Note: the PDK is modified. The flow below ran on ASAP7 with modified .lib files, in which the cells' delays, pin capacitances and power were randomly rescaled. The results are therefore not those of the original ASAP7. The other PDK files (.lef, .gds, wire RC) are unchanged.

**src/rtl/microwire_eeprom_slave.sv**
```systemverilog
// 93C46-style Microwire EEPROM slave front-end.
// Oversamples CS/SK/DI on clk, decodes start/opcode/address, shifts read
// data out and write data in, gates programming with a write-enable latch
// and emulates the busy/ready status bit on DO.
// SK is expected to be slow relative to clk (several clks per SK phase),
// so a read fetch always lands before the next SK event needs the data.
module microwire_eeprom_slave #(
    parameter int ADDR_W       = 6,
    parameter int DATA_W       = 16,
    parameter int WRITE_CYCLES = 32
) (
    input  logic              clk,
    input  logic              rst,
    input  logic              cs,
    input  logic              sk,
    input  logic              di,
    output logic              dout,
    output logic              dout_oe,
    output logic [ADDR_W-1:0] mem_addr,
    output logic              mem_rd,
    input  logic [DATA_W-1:0] mem_rdata,
    output logic              mem_wr,
    output logic [DATA_W-1:0] mem_wdata,
    output logic              busy,
    output logic              wen
);
    localparam int CW = $clog2((DATA_W > ADDR_W) ? DATA_W : ADDR_W);
    localparam int WW = $clog2(WRITE_CYCLES + 1);

    typedef enum logic [2:0] {ST_IDLE, ST_OPC, ST_ADDR, ST_READ, ST_DATA, ST_DONE} state_t;

    logic [2:0]        cs_q;
    logic [2:0]        sk_q;
    logic [1:0]        di_q;
    state_t            state_q;
    logic [CW-1:0]     cnt_q;
    logic [1:0]        opc_q;
    logic [ADDR_W-1:0] addr_q;
    logic [DATA_W-1:0] sh_q;
    logic              all_q, do_wr_q, load_q;
    logic              wen_q, busy_q;
    logic [WW-1:0]     wcnt_q;
    logic              dout_q, oe_q, mem_rd_q, mem_wr_q;
    logic [ADDR_W-1:0] mem_addr_q;
    logic [DATA_W-1:0] mem_wdata_q;

    logic              cs_s, di_s, sk_ev, cs_fall;
    logic [ADDR_W-1:0] addr_d;
    logic [DATA_W-1:0] sh_d;

    // Two-flop synchronisers; cs_q[2] and sk_q[2] hold the previous synced value
    always_ff @(posedge clk) begin
        if (rst) begin
            cs_q <= '0;
            sk_q <= '0;
            di_q <= '0;
        end else begin
            cs_q <= {cs_q[1:0], cs};
            sk_q <= {sk_q[1:0], sk};
            di_q <= {di_q[0], di};
        end
    end

    assign cs_s    = cs_q[1];
    assign di_s    = di_q[1];
    assign cs_fall = cs_q[2] & ~cs_q[1];
    assign sk_ev   = cs_s & sk_q[1] & ~sk_q[2];
    assign addr_d  = {addr_q[ADDR_W-2:0], di_s};
    assign sh_d    = {sh_q[DATA_W-2:0], di_s};

    // Protocol FSM, read fetch, programming engine and registered DO status
    always_ff @(posedge clk) begin
        if (rst) begin
            state_q     <= ST_IDLE;
            cnt_q       <= '0;
            opc_q       <= '0;
            addr_q      <= '0;
            sh_q        <= '0;
            all_q       <= 1'b0;
            do_wr_q     <= 1'b0;
            load_q      <= 1'b0;
            wen_q       <= 1'b0;
            busy_q      <= 1'b0;
            wcnt_q      <= '0;
            dout_q      <= 1'b0;
            oe_q        <= 1'b0;
            mem_rd_q    <= 1'b0;
            mem_wr_q    <= 1'b0;
            mem_addr_q  <= '0;
            mem_wdata_q <= '0;
        end else begin
            mem_rd_q <= 1'b0;
            mem_wr_q <= 1'b0;
            // rdata is valid the clk after the strobe; capture it then
            load_q   <= mem_rd_q;
            if (load_q)
                sh_q <= mem_rdata;

            // outside READ, DO only carries the ready bit while idle and selected
            if (state_q != ST_READ) begin
                oe_q   <= (state_q == ST_IDLE) & cs_s;
                dout_q <= (state_q == ST_IDLE) & cs_s & ~busy_q;
            end

            // programming timer; bulk commands step through every address
            if (busy_q) begin
                if (wcnt_q == WW'(WRITE_CYCLES - 1)) begin
                    wcnt_q <= '0;
                    if (all_q && (mem_addr_q != '1)) begin
                        mem_wr_q   <= 1'b1;
                        mem_addr_q <= mem_addr_q + 1'b1;
                    end else begin
                        busy_q <= 1'b0;
                    end
                end else begin
                    wcnt_q <= wcnt_q + 1'b1;
                end
            end

            if (cs_fall) begin
                // deselect always ends the transaction; DONE may commit
                state_q <= ST_IDLE;
                oe_q    <= 1'b0;
                dout_q  <= 1'b0;
                if (state_q == ST_DONE && do_wr_q && wen_q) begin
                    busy_q      <= 1'b1;
                    wcnt_q      <= '0;
                    mem_wr_q    <= 1'b1;
                    mem_addr_q  <= all_q ? '0 : addr_q;
                    mem_wdata_q <= sh_q;
                end
            end else if (sk_ev) begin
                case (state_q)
                    ST_IDLE: begin
                        if (di_s && !busy_q) begin
                            state_q <= ST_OPC;
                            cnt_q   <= '0;
                        end
                    end
                    ST_OPC: begin
                        opc_q <= {opc_q[0], di_s};
                        cnt_q <= cnt_q + 1'b1;
                        if (cnt_q == CW'(1)) begin
                            state_q <= ST_ADDR;
                            cnt_q   <= '0;
                        end
                    end
                    ST_ADDR: begin
                        addr_q <= addr_d;
                        cnt_q  <= cnt_q + 1'b1;
                        if (cnt_q == CW'(ADDR_W - 1)) begin
                            cnt_q   <= '0;
                            all_q   <= 1'b0;
                            do_wr_q <= 1'b0;
                            sh_q    <= '1;
                            state_q <= ST_DONE;
                            case (opc_q)
                                2'b10: begin
                                    state_q    <= ST_READ;
                                    dout_q     <= 1'b0;
                                    oe_q       <= 1'b1;
                                    mem_rd_q   <= 1'b1;
                                    mem_addr_q <= addr_d;
                                end
                                2'b01: state_q <= ST_DATA;
                                2'b11: do_wr_q <= 1'b1;
                                default: begin
                                    case (addr_d[ADDR_W-1 -: 2])
                                        2'b11: wen_q <= 1'b1;
                                        2'b00: wen_q <= 1'b0;
                                        2'b10: begin
                                            do_wr_q <= 1'b1;
                                            all_q   <= 1'b1;
                                        end
                                        default: begin
                                            all_q   <= 1'b1;
                                            state_q <= ST_DATA;
                                        end
                                    endcase
                                end
                            endcase
                        end
                    end
                    ST_READ: begin
                        dout_q <= sh_q[DATA_W-1];
                        sh_q   <= {sh_q[DATA_W-2:0], 1'b0};
                        cnt_q  <= cnt_q + 1'b1;
                        if (cnt_q == CW'(DATA_W - 1)) begin
                            // sequential read: fetch the next word, no dummy bit
                            cnt_q      <= '0;
                            addr_q     <= addr_q + 1'b1;
                            mem_rd_q   <= 1'b1;
                            mem_addr_q <= addr_q + 1'b1;
                        end
                    end
                    ST_DATA: begin
                        sh_q  <= sh_d;
                        cnt_q <= cnt_q + 1'b1;
                        if (cnt_q == CW'(DATA_W - 1)) begin
                            state_q <= ST_DONE;
                            do_wr_q <= 1'b1;
                        end
                    end
                    default: ;
                endcase
            end
        end
    end

    assign dout      = dout_q;
    assign dout_oe   = oe_q;
    assign mem_rd    = mem_rd_q;
    assign mem_wr    = mem_wr_q;
    assign mem_addr  = mem_addr_q;
    assign mem_wdata = mem_wdata_q;
    assign busy      = busy_q;
    assign wen       = wen_q;

endmodule

```
**config.mk**
```make
export PLATFORM = asap7
export DESIGN_NAME = microwire_eeprom_slave
export DESIGN_NICKNAME = d
export VERILOG_FILES = /design/src/rtl/microwire_eeprom_slave.sv
export SDC_FILE = /design/constraint.sdc
export NUM_CORES = 1
export LEC_CHECK = 0
export BC_NLDM_LIB_FILES = /design/modified/asap7sc7p5t_AO_RVT_FF_nldm_211120.lib /design/modified/asap7sc7p5t_INVBUF_RVT_FF_nldm_220122.lib /design/modified/asap7sc7p5t_OA_RVT_FF_nldm_211120.lib /design/modified/asap7sc7p5t_SIMPLE_RVT_FF_nldm_211120.lib /design/modified/asap7sc7p5t_SEQ_RVT_FF_nldm_220123.lib
export BUFFER_PORTS_ARGS = -buffer_cell BUFx2_ASAP7_75t_R
export CAP_MARGIN = 20
export CORE_ASPECT_RATIO = 1.25
export CORE_MARGIN = 0.75
export CORE_UTILIZATION = 54
export CORNER = BC
export CTS_CLUSTER_SIZE = 25
export DETAILED_ROUTE_END_ITERATION = 12
export PLACE_DENSITY = 0.79
export SYNTH_ARGS = -nofsm -noshare
export SYNTH_HDL_FRONTEND = slang
export SYNTH_SLANG_ARGS = --single-unit
```
**constraint.sdc**
```tcl
# times in ps, capacitances in fF
create_clock -name clk -period 190 [get_ports clk]
set_input_delay 38 -clock clk [delete_from_list [all_inputs] [get_ports clk]]
set_output_delay 38 -clock clk [all_outputs]
set_load 2 [all_outputs]
```
**asap7_excerpts/config.mk**
```make
# Some lines of asap7/config.mk
# A value set with ?= is a default, which the design's own settings replace.
export DONT_USE_CELLS          = *x1p*_ASAP7* *xp*_ASAP7*
export DONT_USE_CELLS          += SDF* ICG*
export PLACE_DENSITY ?= 0.60
export MIN_ROUTING_LAYER       ?= M2
export MIN_CLK_ROUTING_LAYER   ?= M4
export MAX_ROUTING_LAYER       ?= M7
```
**asap7_excerpts/tech.lef**
```lef
# Some lines of asap7/lef/asap7_tech_1x_201209.lef
LAYER M1
  TYPE ROUTING ;
  DIRECTION VERTICAL ;
  PITCH 0.036 ;
  WIDTH 0.018 ;
END M1
LAYER M2
  TYPE ROUTING ;
  DIRECTION HORIZONTAL ;
  WIDTH 0.018 ;
  PITCH 0.045 0.036 ;
END M2
LAYER M3
  TYPE ROUTING ;
  DIRECTION VERTICAL ;
  PITCH 0.036 ;
  WIDTH 0.018 ;
END M3
LAYER M4
  TYPE ROUTING ;
  DIRECTION HORIZONTAL ;
  PITCH 0.048 ;
  WIDTH 0.024 ;
END M4
LAYER M5
  TYPE ROUTING ;
  DIRECTION VERTICAL ;
  PITCH 0.048 ;
  WIDTH 0.024 ;
END M5
LAYER M6
  TYPE ROUTING ;
  DIRECTION HORIZONTAL ;
  PITCH 0.064 ;
  WIDTH 0.032 ;
END M6
LAYER M7
  TYPE ROUTING ;
  DIRECTION VERTICAL ;
  PITCH 0.064 ;
  WIDTH 0.032 ;
  TYPE ROUTING ;
  DIRECTION VERTICAL ;
END M7
# Some lines of asap7/lef/asap7sc7p5t_28_R_1x_220121a.lef
SITE asap7sc7p5t
  CLASS CORE ;
  SIZE 0.054 BY 0.270 ;
END asap7sc7p5t
```
**asap7_excerpts/setRC.tcl**
```tcl
# Some lines of asap7/setRC.tcl
# kohm/um and fF/um, for estimates until the routed wires are extracted.
set_layer_rc -layer M2 -resistance 4.62311E-02 -capacitance 1.84542E-01
set_layer_rc -layer M3 -resistance 3.63251E-02 -capacitance 1.53955E-01
set_layer_rc -layer M4 -resistance 2.03083E-02 -capacitance 1.89434E-01
set_layer_rc -layer M5 -resistance 1.93005E-02 -capacitance 1.71593E-01
set_layer_rc -layer M6 -resistance 1.18619E-02 -capacitance 1.76146E-01
set_layer_rc -layer M7 -resistance 1.25311E-02 -capacitance 1.47030E-01
set_wire_rc -signal -resistance 3.23151E-02 -capacitance 1.73323E-01
set_wire_rc -clock -resistance 5.13971E-02 -capacitance 1.44549E-01
```
**asap7_excerpts/modified/cells.lib**
```liberty
/* Modified .lib (not the original ASAP7 values) */
/* An excerpt, not the whole library; the values are the modified ones that the flow read. It holds,
   for a selection of cell families, the type with the most total area after synthesis. Some cells
   of the worst setup path after synthesis are included. Some of that path's arcs have their delay
   table, with only the index points near the path's slews and loads. Where several tables fit an
   arc's edges, the slowest sets its delay; tables that set no delay on this path are left out.
   Further tables are examples, with their first few index points only. Units and nominal
   conditions, the same in each file, are given once. Everything else is left out. */
/* /design/modified/asap7sc7p5t_AO_RVT_FF_nldm_211120.lib (modified) */
library (asap7sc7p5t_AO_RVT_FF_nldm_211120) {
  delay_model : table_lookup;
  capacitive_load_unit (1,ff);
  leakage_power_unit : "1pW";
  time_unit : "1ps";
  voltage_unit : "1V";
  nom_voltage : 0.77;
  lu_table_template (delay_template_7x7_x1) {
    variable_1 : input_net_transition;
    variable_2 : total_output_net_capacitance;
  }
  cell (AO21x1_ASAP7_75t_R) {
    area : 0.08748;
    leakage_power () {
      value : 127.123;
    }
    pin (Y) {
      direction : output;
      function : "(A1 * A2) + (B)";
    }
    pin (A1) {
      direction : input;
      capacitance : 0.626208;
    }
    pin (A2) {
      direction : input;
      capacitance : 0.640515;
    }
    pin (B) {
      direction : input;
      capacitance : 0.640808;
    }
  }
  cell (AO32x1_ASAP7_75t_R) {
    area : 0.11664;
    pin (Y) {
      direction : output;
      function : "(A1 * A2 * A3) + (B1 * B2)";
      timing () {
        related_pin : "B2";
        timing_sense : positive_unate;
        timing_type : combinational;
        when : "(A1 * A2 * !A3 * B1)";
        cell_fall (delay_template_7x7_x1) {
          index_1 ("5, 10, 20, 40");
          index_2 ("0.72, 1.44");
          values ( \
            "21.1586, 23.6605", \
            "22.588, 25.0997", \
            "25.7596, 28.2508", \
            "31.6858, 34.1733" \
          );
        }
      }
    }
    pin (A1) {
      direction : input;
      capacitance : 0.561492;
    }
    pin (A2) {
      direction : input;
      capacitance : 0.474434;
    }
    pin (A3) {
      direction : input;
      capacitance : 0.522622;
    }
    pin (B1) {
      direction : input;
      capacitance : 0.490768;
    }
    pin (B2) {
      direction : input;
      capacitance : 0.44752;
    }
  }
}
/* /design/modified/asap7sc7p5t_INVBUF_RVT_FF_nldm_220122.lib (modified) */
library (asap7sc7p5t_INVBUF_RVT_FF_nldm_211120) {
  lu_table_template (delay_template_7x7_x1) {
    variable_1 : input_net_transition;
    variable_2 : total_output_net_capacitance;
  }
  cell (BUFx2_ASAP7_75t_R) {
    area : 0.0729;
    leakage_power () {
      value : 137.426;
    }
    pin (Y) {
      direction : output;
      function : "A";
    }
    pin (A) {
      direction : input;
      capacitance : 0.721303;
    }
  }
  cell (BUFx6f_ASAP7_75t_R) {
    area : 0.1458;
    pin (Y) {
      direction : output;
      function : "A";
      timing () {
        related_pin : "A";
        timing_sense : positive_unate;
        timing_type : combinational;
        cell_fall (delay_template_7x7_x1) {
          index_1 ("10, 20");
          index_2 ("5.76, 11.52");
          values ( \
            "17.8311, 21.1166", \
            "21.5208, 24.7461" \
          );
        }
      }
    }
    pin (A) {
      direction : input;
      capacitance : 1.66645;
    }
  }
  cell (INVx1_ASAP7_75t_R) {
    area : 0.04374;
    leakage_power () {
      value : 38.8133;
    }
    pin (Y) {
      direction : output;
      function : "!A";
      timing () {
        related_pin : "A";
        timing_sense : negative_unate;
        timing_type : combinational;
        cell_rise (delay_template_7x7_x1) {
          index_1 ("5, 10, 20");
          index_2 ("0.72, 1.44, 2.88");
          values ( \
            "6.84692, 9.45037, 14.5483", \
            "8.79538, 11.6673, 16.7423", \
            "11.5528, 15.3676, 21.3788" \
          );
        }
      }
    }
    pin (A) {
      direction : input;
      capacitance : 0.704227;
    }
  }
}
/* /design/modified/asap7sc7p5t_OA_RVT_FF_nldm_211120.lib (modified) */
library (asap7sc7p5t_OA_RVT_FF_nldm_211120) {
  lu_table_template (delay_template_7x7_x1) {
    variable_1 : input_net_transition;
    variable_2 : total_output_net_capacitance;
  }
  power_lut_template (power_template_7x7_x1) {
    variable_1 : input_transition_time;
    variable_2 : total_output_net_capacitance;
  }
  cell (OA211x2_ASAP7_75t_R) {
    area : 0.11664;
    leakage_power () {
      value : 181.285;
    }
    pin (Y) {
      direction : output;
      function : "(A1 * B * C) + (A2 * B * C)";
      timing () {
        related_pin : "C";
        timing_sense : positive_unate;
        timing_type : combinational;
        when : "(A1 * A2 * B)";
        cell_fall (delay_template_7x7_x1) {
          index_1 ("5, 10, 20");
          index_2 ("1.44, 2.88");
          values ( \
            "28.2294, 31.25", \
            "29.8174, 32.8518", \
            "33.2294, 36.2689" \
          );
        }
      }
      internal_power () {
        related_pin : "C";
        when : "(!A1 * A2 * B)";
        rise_power (power_template_7x7_x1) {
          index_1 ("5, 10");
          index_2 ("1.44, 2.88, 5.76");
          values ( \
            "0.222521, 0.228338, 0.237292", \
            "0.220458, 0.226078, 0.235109" \
          );
        }
      }
    }
    pin (A1) {
      direction : input;
      capacitance : 0.649399;
    }
    pin (A2) {
      direction : input;
      capacitance : 0.684503;
    }
    pin (B) {
      direction : input;
      capacitance : 0.52442;
    }
    pin (C) {
      direction : input;
      capacitance : 0.536713;
    }
  }
}
/* /design/modified/asap7sc7p5t_SIMPLE_RVT_FF_nldm_211120.lib (modified) */
library (asap7sc7p5t_SIMPLE_RVT_FF_nldm_250407) {
  lu_table_template (delay_template_7x7) {
    variable_1 : input_net_transition;
    variable_2 : total_output_net_capacitance;
  }
  power_lut_template (power_template_7x7) {
    variable_1 : input_transition_time;
    variable_2 : total_output_net_capacitance;
  }
  cell (AND2x2_ASAP7_75t_R) {
    area : 0.08748;
    cell_leakage_power : 115.151;
    leakage_power () {
      value : 115.151;
    }
    pin (Y) {
      direction : output;
      function : "(A * B)";
      timing () {
        related_pin : "A";
        timing_sense : positive_unate;
        timing_type : combinational;
        cell_rise (delay_template_7x7) {
          index_1 ("5, 10");
          index_2 ("1.44, 2.88, 5.76");
          values ( \
            "12.1676, 14.2511, 17.8451", \
            "12.9798, 15.0613, 18.6505" \
          );
        }
      }
    }
    pin (A) {
      direction : input;
      capacitance : 0.667322;
    }
    pin (B) {
      direction : input;
      capacitance : 0.680873;
    }
  }
  cell (NAND2x1_ASAP7_75t_R) {
    area : 0.08748;
    cell_leakage_power : 102.232;
    leakage_power () {
      value : 102.232;
    }
    pin (Y) {
      direction : output;
      function : "(!A) + (!B)";
      timing () {
        related_pin : "A";
        timing_sense : negative_unate;
        timing_type : combinational;
        cell_rise (delay_template_7x7) {
          index_1 ("5, 10, 20");
          index_2 ("0.72, 1.44, 2.88");
          values ( \
            "9.15083, 11.5135, 16.1062", \
            "11.0849, 13.4617, 18.0856", \
            "14.5073, 17.3353, 22.1415" \
          );
        }
      }
      internal_power () {
        related_pin : "B";
        rise_power (power_template_7x7) {
          index_1 ("5, 10");
          index_2 ("0.72, 1.44, 2.88");
          values ( \
            "0.160575, 0.17556, 0.189272", \
            "0.146454, 0.159455, 0.174578" \
          );
        }
      }
    }
    pin (A) {
      direction : input;
      capacitance : 1.29478;
    }
    pin (B) {
      direction : input;
      capacitance : 1.29666;
    }
  }
  cell (NOR2x1_ASAP7_75t_R) {
    area : 0.08748;
    cell_leakage_power : 43.1205;
    leakage_power () {
      value : 43.1205;
    }
    pin (Y) {
      direction : output;
      function : "(!A * !B)";
      timing () {
        related_pin : "A";
        timing_sense : negative_unate;
        timing_type : combinational;
        cell_rise (delay_template_7x7) {
          index_1 ("5, 10");
          index_2 ("0.72, 1.44");
          values ( \
            "7.20765, 9.21438", \
            "8.5023, 10.5731" \
          );
        }
      }
    }
    pin (A) {
      direction : input;
      capacitance : 1.1766;
    }
    pin (B) {
      direction : input;
      capacitance : 1.19253;
    }
  }
  cell (OR3x1_ASAP7_75t_R) {
    area : 0.08748;
    cell_leakage_power : 110.666;
    leakage_power () {
      value : 110.666;
    }
    pin (Y) {
      direction : output;
      function : "(A) + (B) + (C)";
    }
    pin (A) {
      direction : input;
      capacitance : 0.804045;
    }
    pin (B) {
      direction : input;
      capacitance : 0.75422;
    }
    pin (C) {
      direction : input;
      capacitance : 0.79491;
    }
  }
  cell (OR4x1_ASAP7_75t_R) {
    area : 0.10206;
    pin (Y) {
      direction : output;
      function : "(A) + (B) + (C) + (D)";
      timing () {
        related_pin : "A";
        timing_sense : positive_unate;
        timing_type : combinational;
        cell_fall (delay_template_7x7) {
          index_1 ("5, 10, 20");
          index_2 ("0.72, 1.44");
          values ( \
            "19.3128, 21.8715", \
            "20.2467, 22.8088", \
            "22.6539, 25.2036" \
          );
        }
      }
    }
    pin (A) {
      direction : input;
      capacitance : 0.808024;
    }
    pin (B) {
      direction : input;
      capacitance : 0.754783;
    }
    pin (C) {
      direction : input;
      capacitance : 0.753171;
    }
    pin (D) {
      direction : input;
      capacitance : 0.775445;
    }
  }
  cell (XNOR2x2_ASAP7_75t_R) {
    area : 0.16038;
    cell_leakage_power : 132.754;
    leakage_power () {
      value : 132.754;
    }
    pin (Y) {
      direction : output;
      function : "(A * B) + (!A * !B)";
      timing () {
        related_pin : "A";
        timing_sense : non_unate;
        timing_type : combinational;
        cell_rise (delay_template_7x7) {
          index_1 ("5, 10, 20");
          index_2 ("1.44, 2.88, 5.76");
          values ( \
            "22.1868, 24.6129, 28.9686", \
            "23.423, 25.8549, 30.2063", \
            "25.5868, 28.0156, 32.3782" \
          );
        }
      }
    }
    pin (A) {
      direction : input;
      capacitance : 1.21211;
    }
    pin (B) {
      direction : input;
      capacitance : 1.13606;
    }
  }
}
/* /design/modified/asap7sc7p5t_SEQ_RVT_FF_nldm_220123.lib (modified) */
library (asap7sc7p5t_SEQ_RVT_FF_nldm_220123) {
  lu_table_template (delay_template_7x7) {
    variable_1 : input_net_transition;
    variable_2 : total_output_net_capacitance;
  }
  power_lut_template (passive_power_template_7x1) {
    variable_1 : input_transition_time;
  }
  cell (DFFHQNx1_ASAP7_75t_R) {
    area : 0.2916;
    leakage_power () {
      value : 207.963;
    }
    pin (QN) {
      direction : output;
      function : "IQN";
      timing () {
        related_pin : "CLK";
        timing_sense : non_unate;
        timing_type : rising_edge;
        cell_fall (delay_template_7x7) {
          index_1 ("5, 10");
          index_2 ("1.44, 2.88");
          values ( \
            "25.0523, 29.0958", \
            "26.122, 30.1665" \
          );
        }
      }
    }
    pin (CLK) {
      direction : input;
      capacitance : 0.454149;
      internal_power () {
        when : "(!D * !QN)";
        fall_power (passive_power_template_7x1) {
          index_1 ("5, 10, 20");
          values ( \
            "0.554753, 0.550275, 0.54629" \
          );
        }
      }
    }
    pin (D) {
      direction : input;
      capacitance : 0.540574;
    }
    ff (IQN,IQNN) {
      clocked_on : "CLK";
      next_state : "!D";
    }
  }
}
```
# results with the modified .lib
======== Yosys cells after proc, flatten, opt, wreduce, memory -nomap -nowiden ========
Index checks and enable logic that the tools add are counted.
word-level totals
  bits of input ports ..................... 21
  register bits ........................... 76
  output and inout port bits .............. 28
  word-level logic and storage cells ...... 147
operators by class
  add/sub/neg operators ................... 4
  reductions and logical operators ........ 26
  mux-type cells .......................... 65
  bitwise operators ....................... 11
  equality and inequality tests ........... 21
operators with widths
  kind                 count
  $mux 6               15
  $mux 16              4
  $pmux 16 s3          1
  $mux 1               27
  $pmux 6 s2           2
  $pmux 4 s5           1
  $add 6x1->6 const B  3
  $mux 4               4
  $mux 3               4
  $pmux 3 s4           1
  $reduce_and 4->1     3
  $reduce_and 6->1     2
  $pmux 1 s2           5
  $pmux 3 s3           1
  $reduce_or 3->1      3
  $eq 2x2->1 const B   4
  $ne 2x2->1 const B   4
  $eq 3x2->1 const B   2
  $eq 3x3->1 const B   2
  $eq 6x5->1 const B   1
  $ne 6x6->1 const B   1
  $not 1->1            6
  $reduce_bool 2->1    3
  $reduce_or 2->1      3
  18 further kinds     25

======== Depth between registers and ports, before layout ========
  depth in word-level cells ............... 10
  gate-level depth with buffers ........... 8
  gate-level depth less buffers ........... 6

======== Worst setup path before layout ========
Ideal clock, no wire load.
  kind .................................... register to register
  start point ............................. register busy_q (netlist: busy)
  end point ............................... register mem_addr_q[4] (netlist: mem_addr[4])
  setup time .............................. 6.3 ps
  required time ........................... 183.7 ps
  setup slack ............................. -23.6 ps
  arrival ................................. 207.4 ps
  period minus slack after synthesis ...... 213.6 ps
  path buffers ............................ 1
  stages on the path, launching flop included .. 8
  cell sequence ........................... DFFHQNx1 -> BUFx6f -> OR4x1 -> OR5x1 -> OR5x1 -> OA211x2 -> AO32x1 -> AO221x2
on the way
  word-level cells in the longest chain between the ends .. 6
  elaborated cells on any way between the ends .. 8
  those cells by class .................... mux: 8
RTL lines
  item                    line  source
  start, declared         41    logic wen_q, busy_q;
  start signal, assigned  83    busy_q <= 1'b0;
  start signal, assigned  113   busy_q <= 1'b0;
  start signal, assigned  126   busy_q <= 1'b1;
  $mux 6 *                106   if (busy_q) begin
  $mux 6                  157   case (opc_q)
  $mux 6                  151   if (cnt_q == CW'(ADDR_W - 1)) begin
  $pmux 6 s2              133   case (state_q)
  $mux 6                  132   end else if (sk_ev) begin
  $mux 6 *                120   if (cs_fall) begin
  end signal, assigned    111   mem_addr_q <= mem_addr_q + 1'b1;
  end signal, assigned    129   mem_addr_q <= all_q ? '0 : addr_q;
  end signal, assigned    163   mem_addr_q <= addr_d;
  end, declared           44    logic [ADDR_W-1:0] mem_addr_q;
Mark *: on every way between the ends. The rest lies on a longest branch, timed or not.
A chain may end at the register's enable or synchronous reset.

======== Worst setup path after layout ========
  start point ............................. register busy_q (netlist: busy)
  end point ............................... register mem_addr_q[5] (netlist: mem_addr[5])
The elaborated chain is that of the path after synthesis.

======== Cells and area after synthesis, for the excerpt's cell types ========
instances and area
  cell type         count  total area (µm²)
  DFFHQNx1          76     22.162
  OA211x2           43     5.016
  NAND2x1           55     4.811
  AO21x1            45     3.937
  OR3x1             31     2.712
  INVx1             51     2.231
  BUFx2             25     1.822
  AND2x2            18     1.575
  NOR2x1            17     1.487
  OR4x1             10     1.021
  XNOR2x2           6      0.962
  AO32x1            7      0.816
  BUFx6f            2      0.292
  other types (22)  112    12.699
  all cells         498    61.542

======== Worst setup path after synthesis, arc by arc ========
Ideal clock, no wire load.
start of the path
  kind .................................... register to register
  launch clock arrival .................... 0.0 ps
arcs
  cell type  pins       transitions   slew at the input (ps)  output load (fF)  arc delay (ps)
  DFFHQNx1   CLK -> QN  rise -> fall  0.0                     1.66              24.6
  BUFx6f     A -> Y     fall -> fall  12.9                    8.58              20.5
  OR4x1      A -> Y     fall -> fall  12.8                    0.69              20.8
  OR5x1      E -> Y     fall -> fall  8.7                     3.54              37.8
  OR5x1      E -> Y     fall -> fall  23.0                    0.53              29.6
  OA211x2    C -> Y     fall -> fall  9.2                     1.08              28.8
  AO32x1     B2 -> Y    fall -> fall  10.8                    0.58              22.3
  AO221x2    B1 -> Y    fall -> fall  8.5                     0.54              22.9
end of the path
  arrival ................................. 207.4 ps
  required time ........................... 183.7 ps
  setup slack ............................. -23.6 ps

# results with the modified .lib
==> results.ini <==
[sta]
tns_ps=-18.1
maxSlewHeadroom_pct=76.8
finalSetupViolations=5
worstMarginPinSlew_ps=74.2
rsz0062_at_grt=true
hold_viol=0
timing.fmax_ghz=5.03
clock_skew_ps=3.48
fin_crit_sh_pct=105
post-route-min-period_ps=199
layout_setup_ws_ps=-8.75
final-max-slew-violation-count=0

[drt]
drt_wl_total_um=1340
drt-initial-drc-count=160
vias_per_cell=7.20
ant_nets=0
vias=5038
wire_per_inst_um=1.92
drc_errors=0
drt-pass1-iter-count=4

[worst_setup_path]
r2r_setup_slack_ps=-9
crit_chain=OR4x1 > OR5x1 > BUFx3 > OA21x2 > AO32x1 > AO221x1 > AOI21x1
startpoint=busy$_SDFF_PP0_
timing.rr.start=busy$_SDFF_PP0_
path_max_fanout=4
critical_path_class=reg -> reg
cp-end-kind=flop
cp-start-kind=flop
crit_arrival_ps=247
cp.required_ps=238
critPathSlowestCell=DFFHQNx2
cp_slowest_stage_delay_ps=36

[synthesis]
synthDistinctLibCells=35
syn_area_um2=61.5
syn-num-nets=519
ys_seq_area_share_pct=36.0
ys_ff_latch=76
avgSynthCellArea_um2=0.124
syn-instance-count=498
ys_warn_count=1

[die]
chipWidth_um=11.0
fp.coreArea_um2=110
fp-row-count=43
dieArea_um2=148
ios=49
die_y_um=13.4
start_util_pct=55.8

[cts]
htree_levels=3
cts_root_buf=BUFx4
cts.sinks=76
numCtsBuffers=9
clockBufferDepth=2
cts_tree=built
cts.clk_slew.worst_paths_ps=20
worstSkewPairLatency_ps=59

[run]
drv_cap=0

[min_path]
hold_start=sk
hp-class=in -> reg

[global_routing]
gr-total-overflow=0
grt_pass1_wl_um=2130
grt_util_all_layers_pct=11.0
grt_max_degree=36
grt_pass1_vias=4628

[final_layout]
drive_gt1_share_pct=43.8
area_delta_synth_final_pct=22.7
fin_cells=700
final_nets=630
diodes=0
final_area_um2=75.5

[placement]
hpwl_um=973
routabilityCongestion=0.563
numPortBuffers=48
dpl_cell_area_um2=72.0
place_inst=671
post-place-ws_ps=-8.90

[outcome]
violations=negative setup slack
status=finished, violations left

[power_and_ir_drop]
p_leak_uw=0.0844
power_uw=936
ir_drop_mv=8.84
p_per_area_nw_per_um2=12400

==> layer usage <==
metal	wire length, um	vias to the layer above	global-route usage (%)
M3	718	302	24.1
M7	0	-	0
M1	-	1986	-
M5	34	0	2.91
M2	472	2709	23.6
M6	0	0	0
M4	117	41	2.73
==> cell usage in the layout, fill, tap and decap left out, types with 4 or more instances in the layout <==
master | synthesis | layout
OR4x1 | 10 | 8
OR2x2 | 12 | 10
BUFx2 | 25 | 52
BUFx3 | 4 | 67
OR5x1 | 5 | 4
NAND2x1 | 55 | 51
OAI21x1 | 4 | 4
BUFx6f | 2 | 8
XNOR2x2 | 6 | 6
AO32x1 | 7 | 7
BUFx4 | 0 | 9
OA211x2 | 43 | 43
OA21x2 | 14 | 14
AOI211x1 | 5 | 5
AND4x1 | 4 | 4
AND3x1 | 15 | 14
DFFHQNx2 | 0 | 5
NAND2x2 | 0 | 4
AND2x2 | 18 | 17
OAI22x1 | 5 | 5
INVx1 | 51 | 49
AOI21x1 | 25 | 26
AO21x1 | 45 | 43
OR3x2 | 0 | 4
DFFHQNx1 | 76 | 71
NOR2x1 | 17 | 17
OR3x1 | 31 | 28
==> worst paths after layout <==
kind | end | cells past startpoint
setup / recovery | mem_addr[5]$_SDFF_PP0_ | 7
setup reg to reg | mem_addr[5]$_SDFF_PP0_ | 7
hold reg to reg | cs_q[1]$_SDFF_PP0_ | 1
hold / removal | sk_q[0]$_SDFF_PP0_ | 3
==> cells in the mapped netlist <==
cell type | instances | area (um^2)
OR5x1 | 5 | 0.583
OR3x1 | 31 | 2.71
DFFHQNx1 | 76 | 22.2
AND5x1 | 2 | 0.233
AND4x1 | 4 | 0.408
AOI21x1 | 25 | 2.92
BUFx2 | 25 | 1.82
OA22x2 | 2 | 0.292
AND2x2 | 18 | 1.57
OR4x1 | 10 | 1.02
AO22x1 | 2 | 0.262
AND3x1 | 15 | 1.31
XNOR2x2 | 6 | 0.962
NOR3x1 | 2 | 0.321
OR2x2 | 12 | 1.05
NOR2x1 | 17 | 1.49
AO21x1 | 45 | 3.94
XOR2x2 | 1 | 0.160
AOI211x1 | 5 | 0.875
NAND2x1 | 55 | 4.81
INVx3 | 1 | 0.0729
AO32x1 | 7 | 0.816
NOR2x2 | 1 | 0.146
OA33x2 | 1 | 0.146
OA211x2 | 43 | 5.02
OAI22x1 | 5 | 0.729
INVx1 | 51 | 2.23
INVx2 | 1 | 0.0583
AO33x2 | 2 | 0.292
BUFx6f | 2 | 0.292
AO221x2 | 1 | 0.160
OAI21x1 | 4 | 0.467
AO221x1 | 3 | 0.437
OA21x2 | 14 | 1.43
BUFx3 | 4 | 0.350
==> logic make-up (layout without fill, tap and decap cells) <==
logic type / count (synthesis) / count (layout) / share of synthesized area [%]
XOR/XNOR: 7 / 7 / 1.82
buffers and inverters: 84 / 196 / 7.84
AND/OR/NAND/NOR: 172 / 174 / 25.4
flip-flops: 76 / 76 / 36.0
AO/OA/AOI/OAI: 159 / 161 / 28.9
==> power breakdown <==
| group | switching, uW | total, uW | internal, uW |
|---|---|---|---|
| sequential | 2.55 | 460 | 457 |
| combinational | 27.9 | 45.2 | 17.3 |
| clock | 207 | 431 | 224 |
==> through the flow <==
| stage | utilization [%] | hold WS [ps] |
|---|---|---|
| 2_1_floorplan | - | 25.1 |
| 3_3_place_gp | 65.2 | 25.2 |
| 3_5_place_dp | 65.2 | 25.6 |
| 4_1_cts | 67.8 | 6.92 |
| 5_1_grt | 68.5 | 5.27 |
| 6_report | 68.5 | 7.99 |
==> area by class of cell <==
type	instances	area (um^2)
well taps	86	2.51
inverters	53	2.39
repair buffers	127	10.8
clock buffers	14	1.82
clock inverters	2	0.146
fillers	610	34.8
flip-flops and latches	76	22.2
multi-input cells	342	35.6
==> critical path, delay by kind of cell, from the launching register on <==
kind | cells | cell delay, ps
compound gates | 4 | 74
simple gates | 2 | 56
flops | 1 | 36
buf+inv | 1 | 21
==> sequential cells by signal, indices dropped and copies added (netlist names), 2 cells and up <==
signal,flops
wcnt_q,6
mem_wdata,16
sk_q,3
cs_q,3
addr_q,6
di_q,2
cnt_q,4
opc_q,2
mem_addr,6
sh_q,16
state_q,3
==> timing repair <==
action / CTS / global route
setup buffers: 4 / 1
gates resized for setup: 7 / 12
gates cloned: 2 / 3
hold endpoints to repair: 3 / 0
endpoints found under the setup margin: 35 / 32
pin swaps: 2 / 5
hold buffers: 3 / 0
No activity file was read; power rests on OpenSTA's default activity.
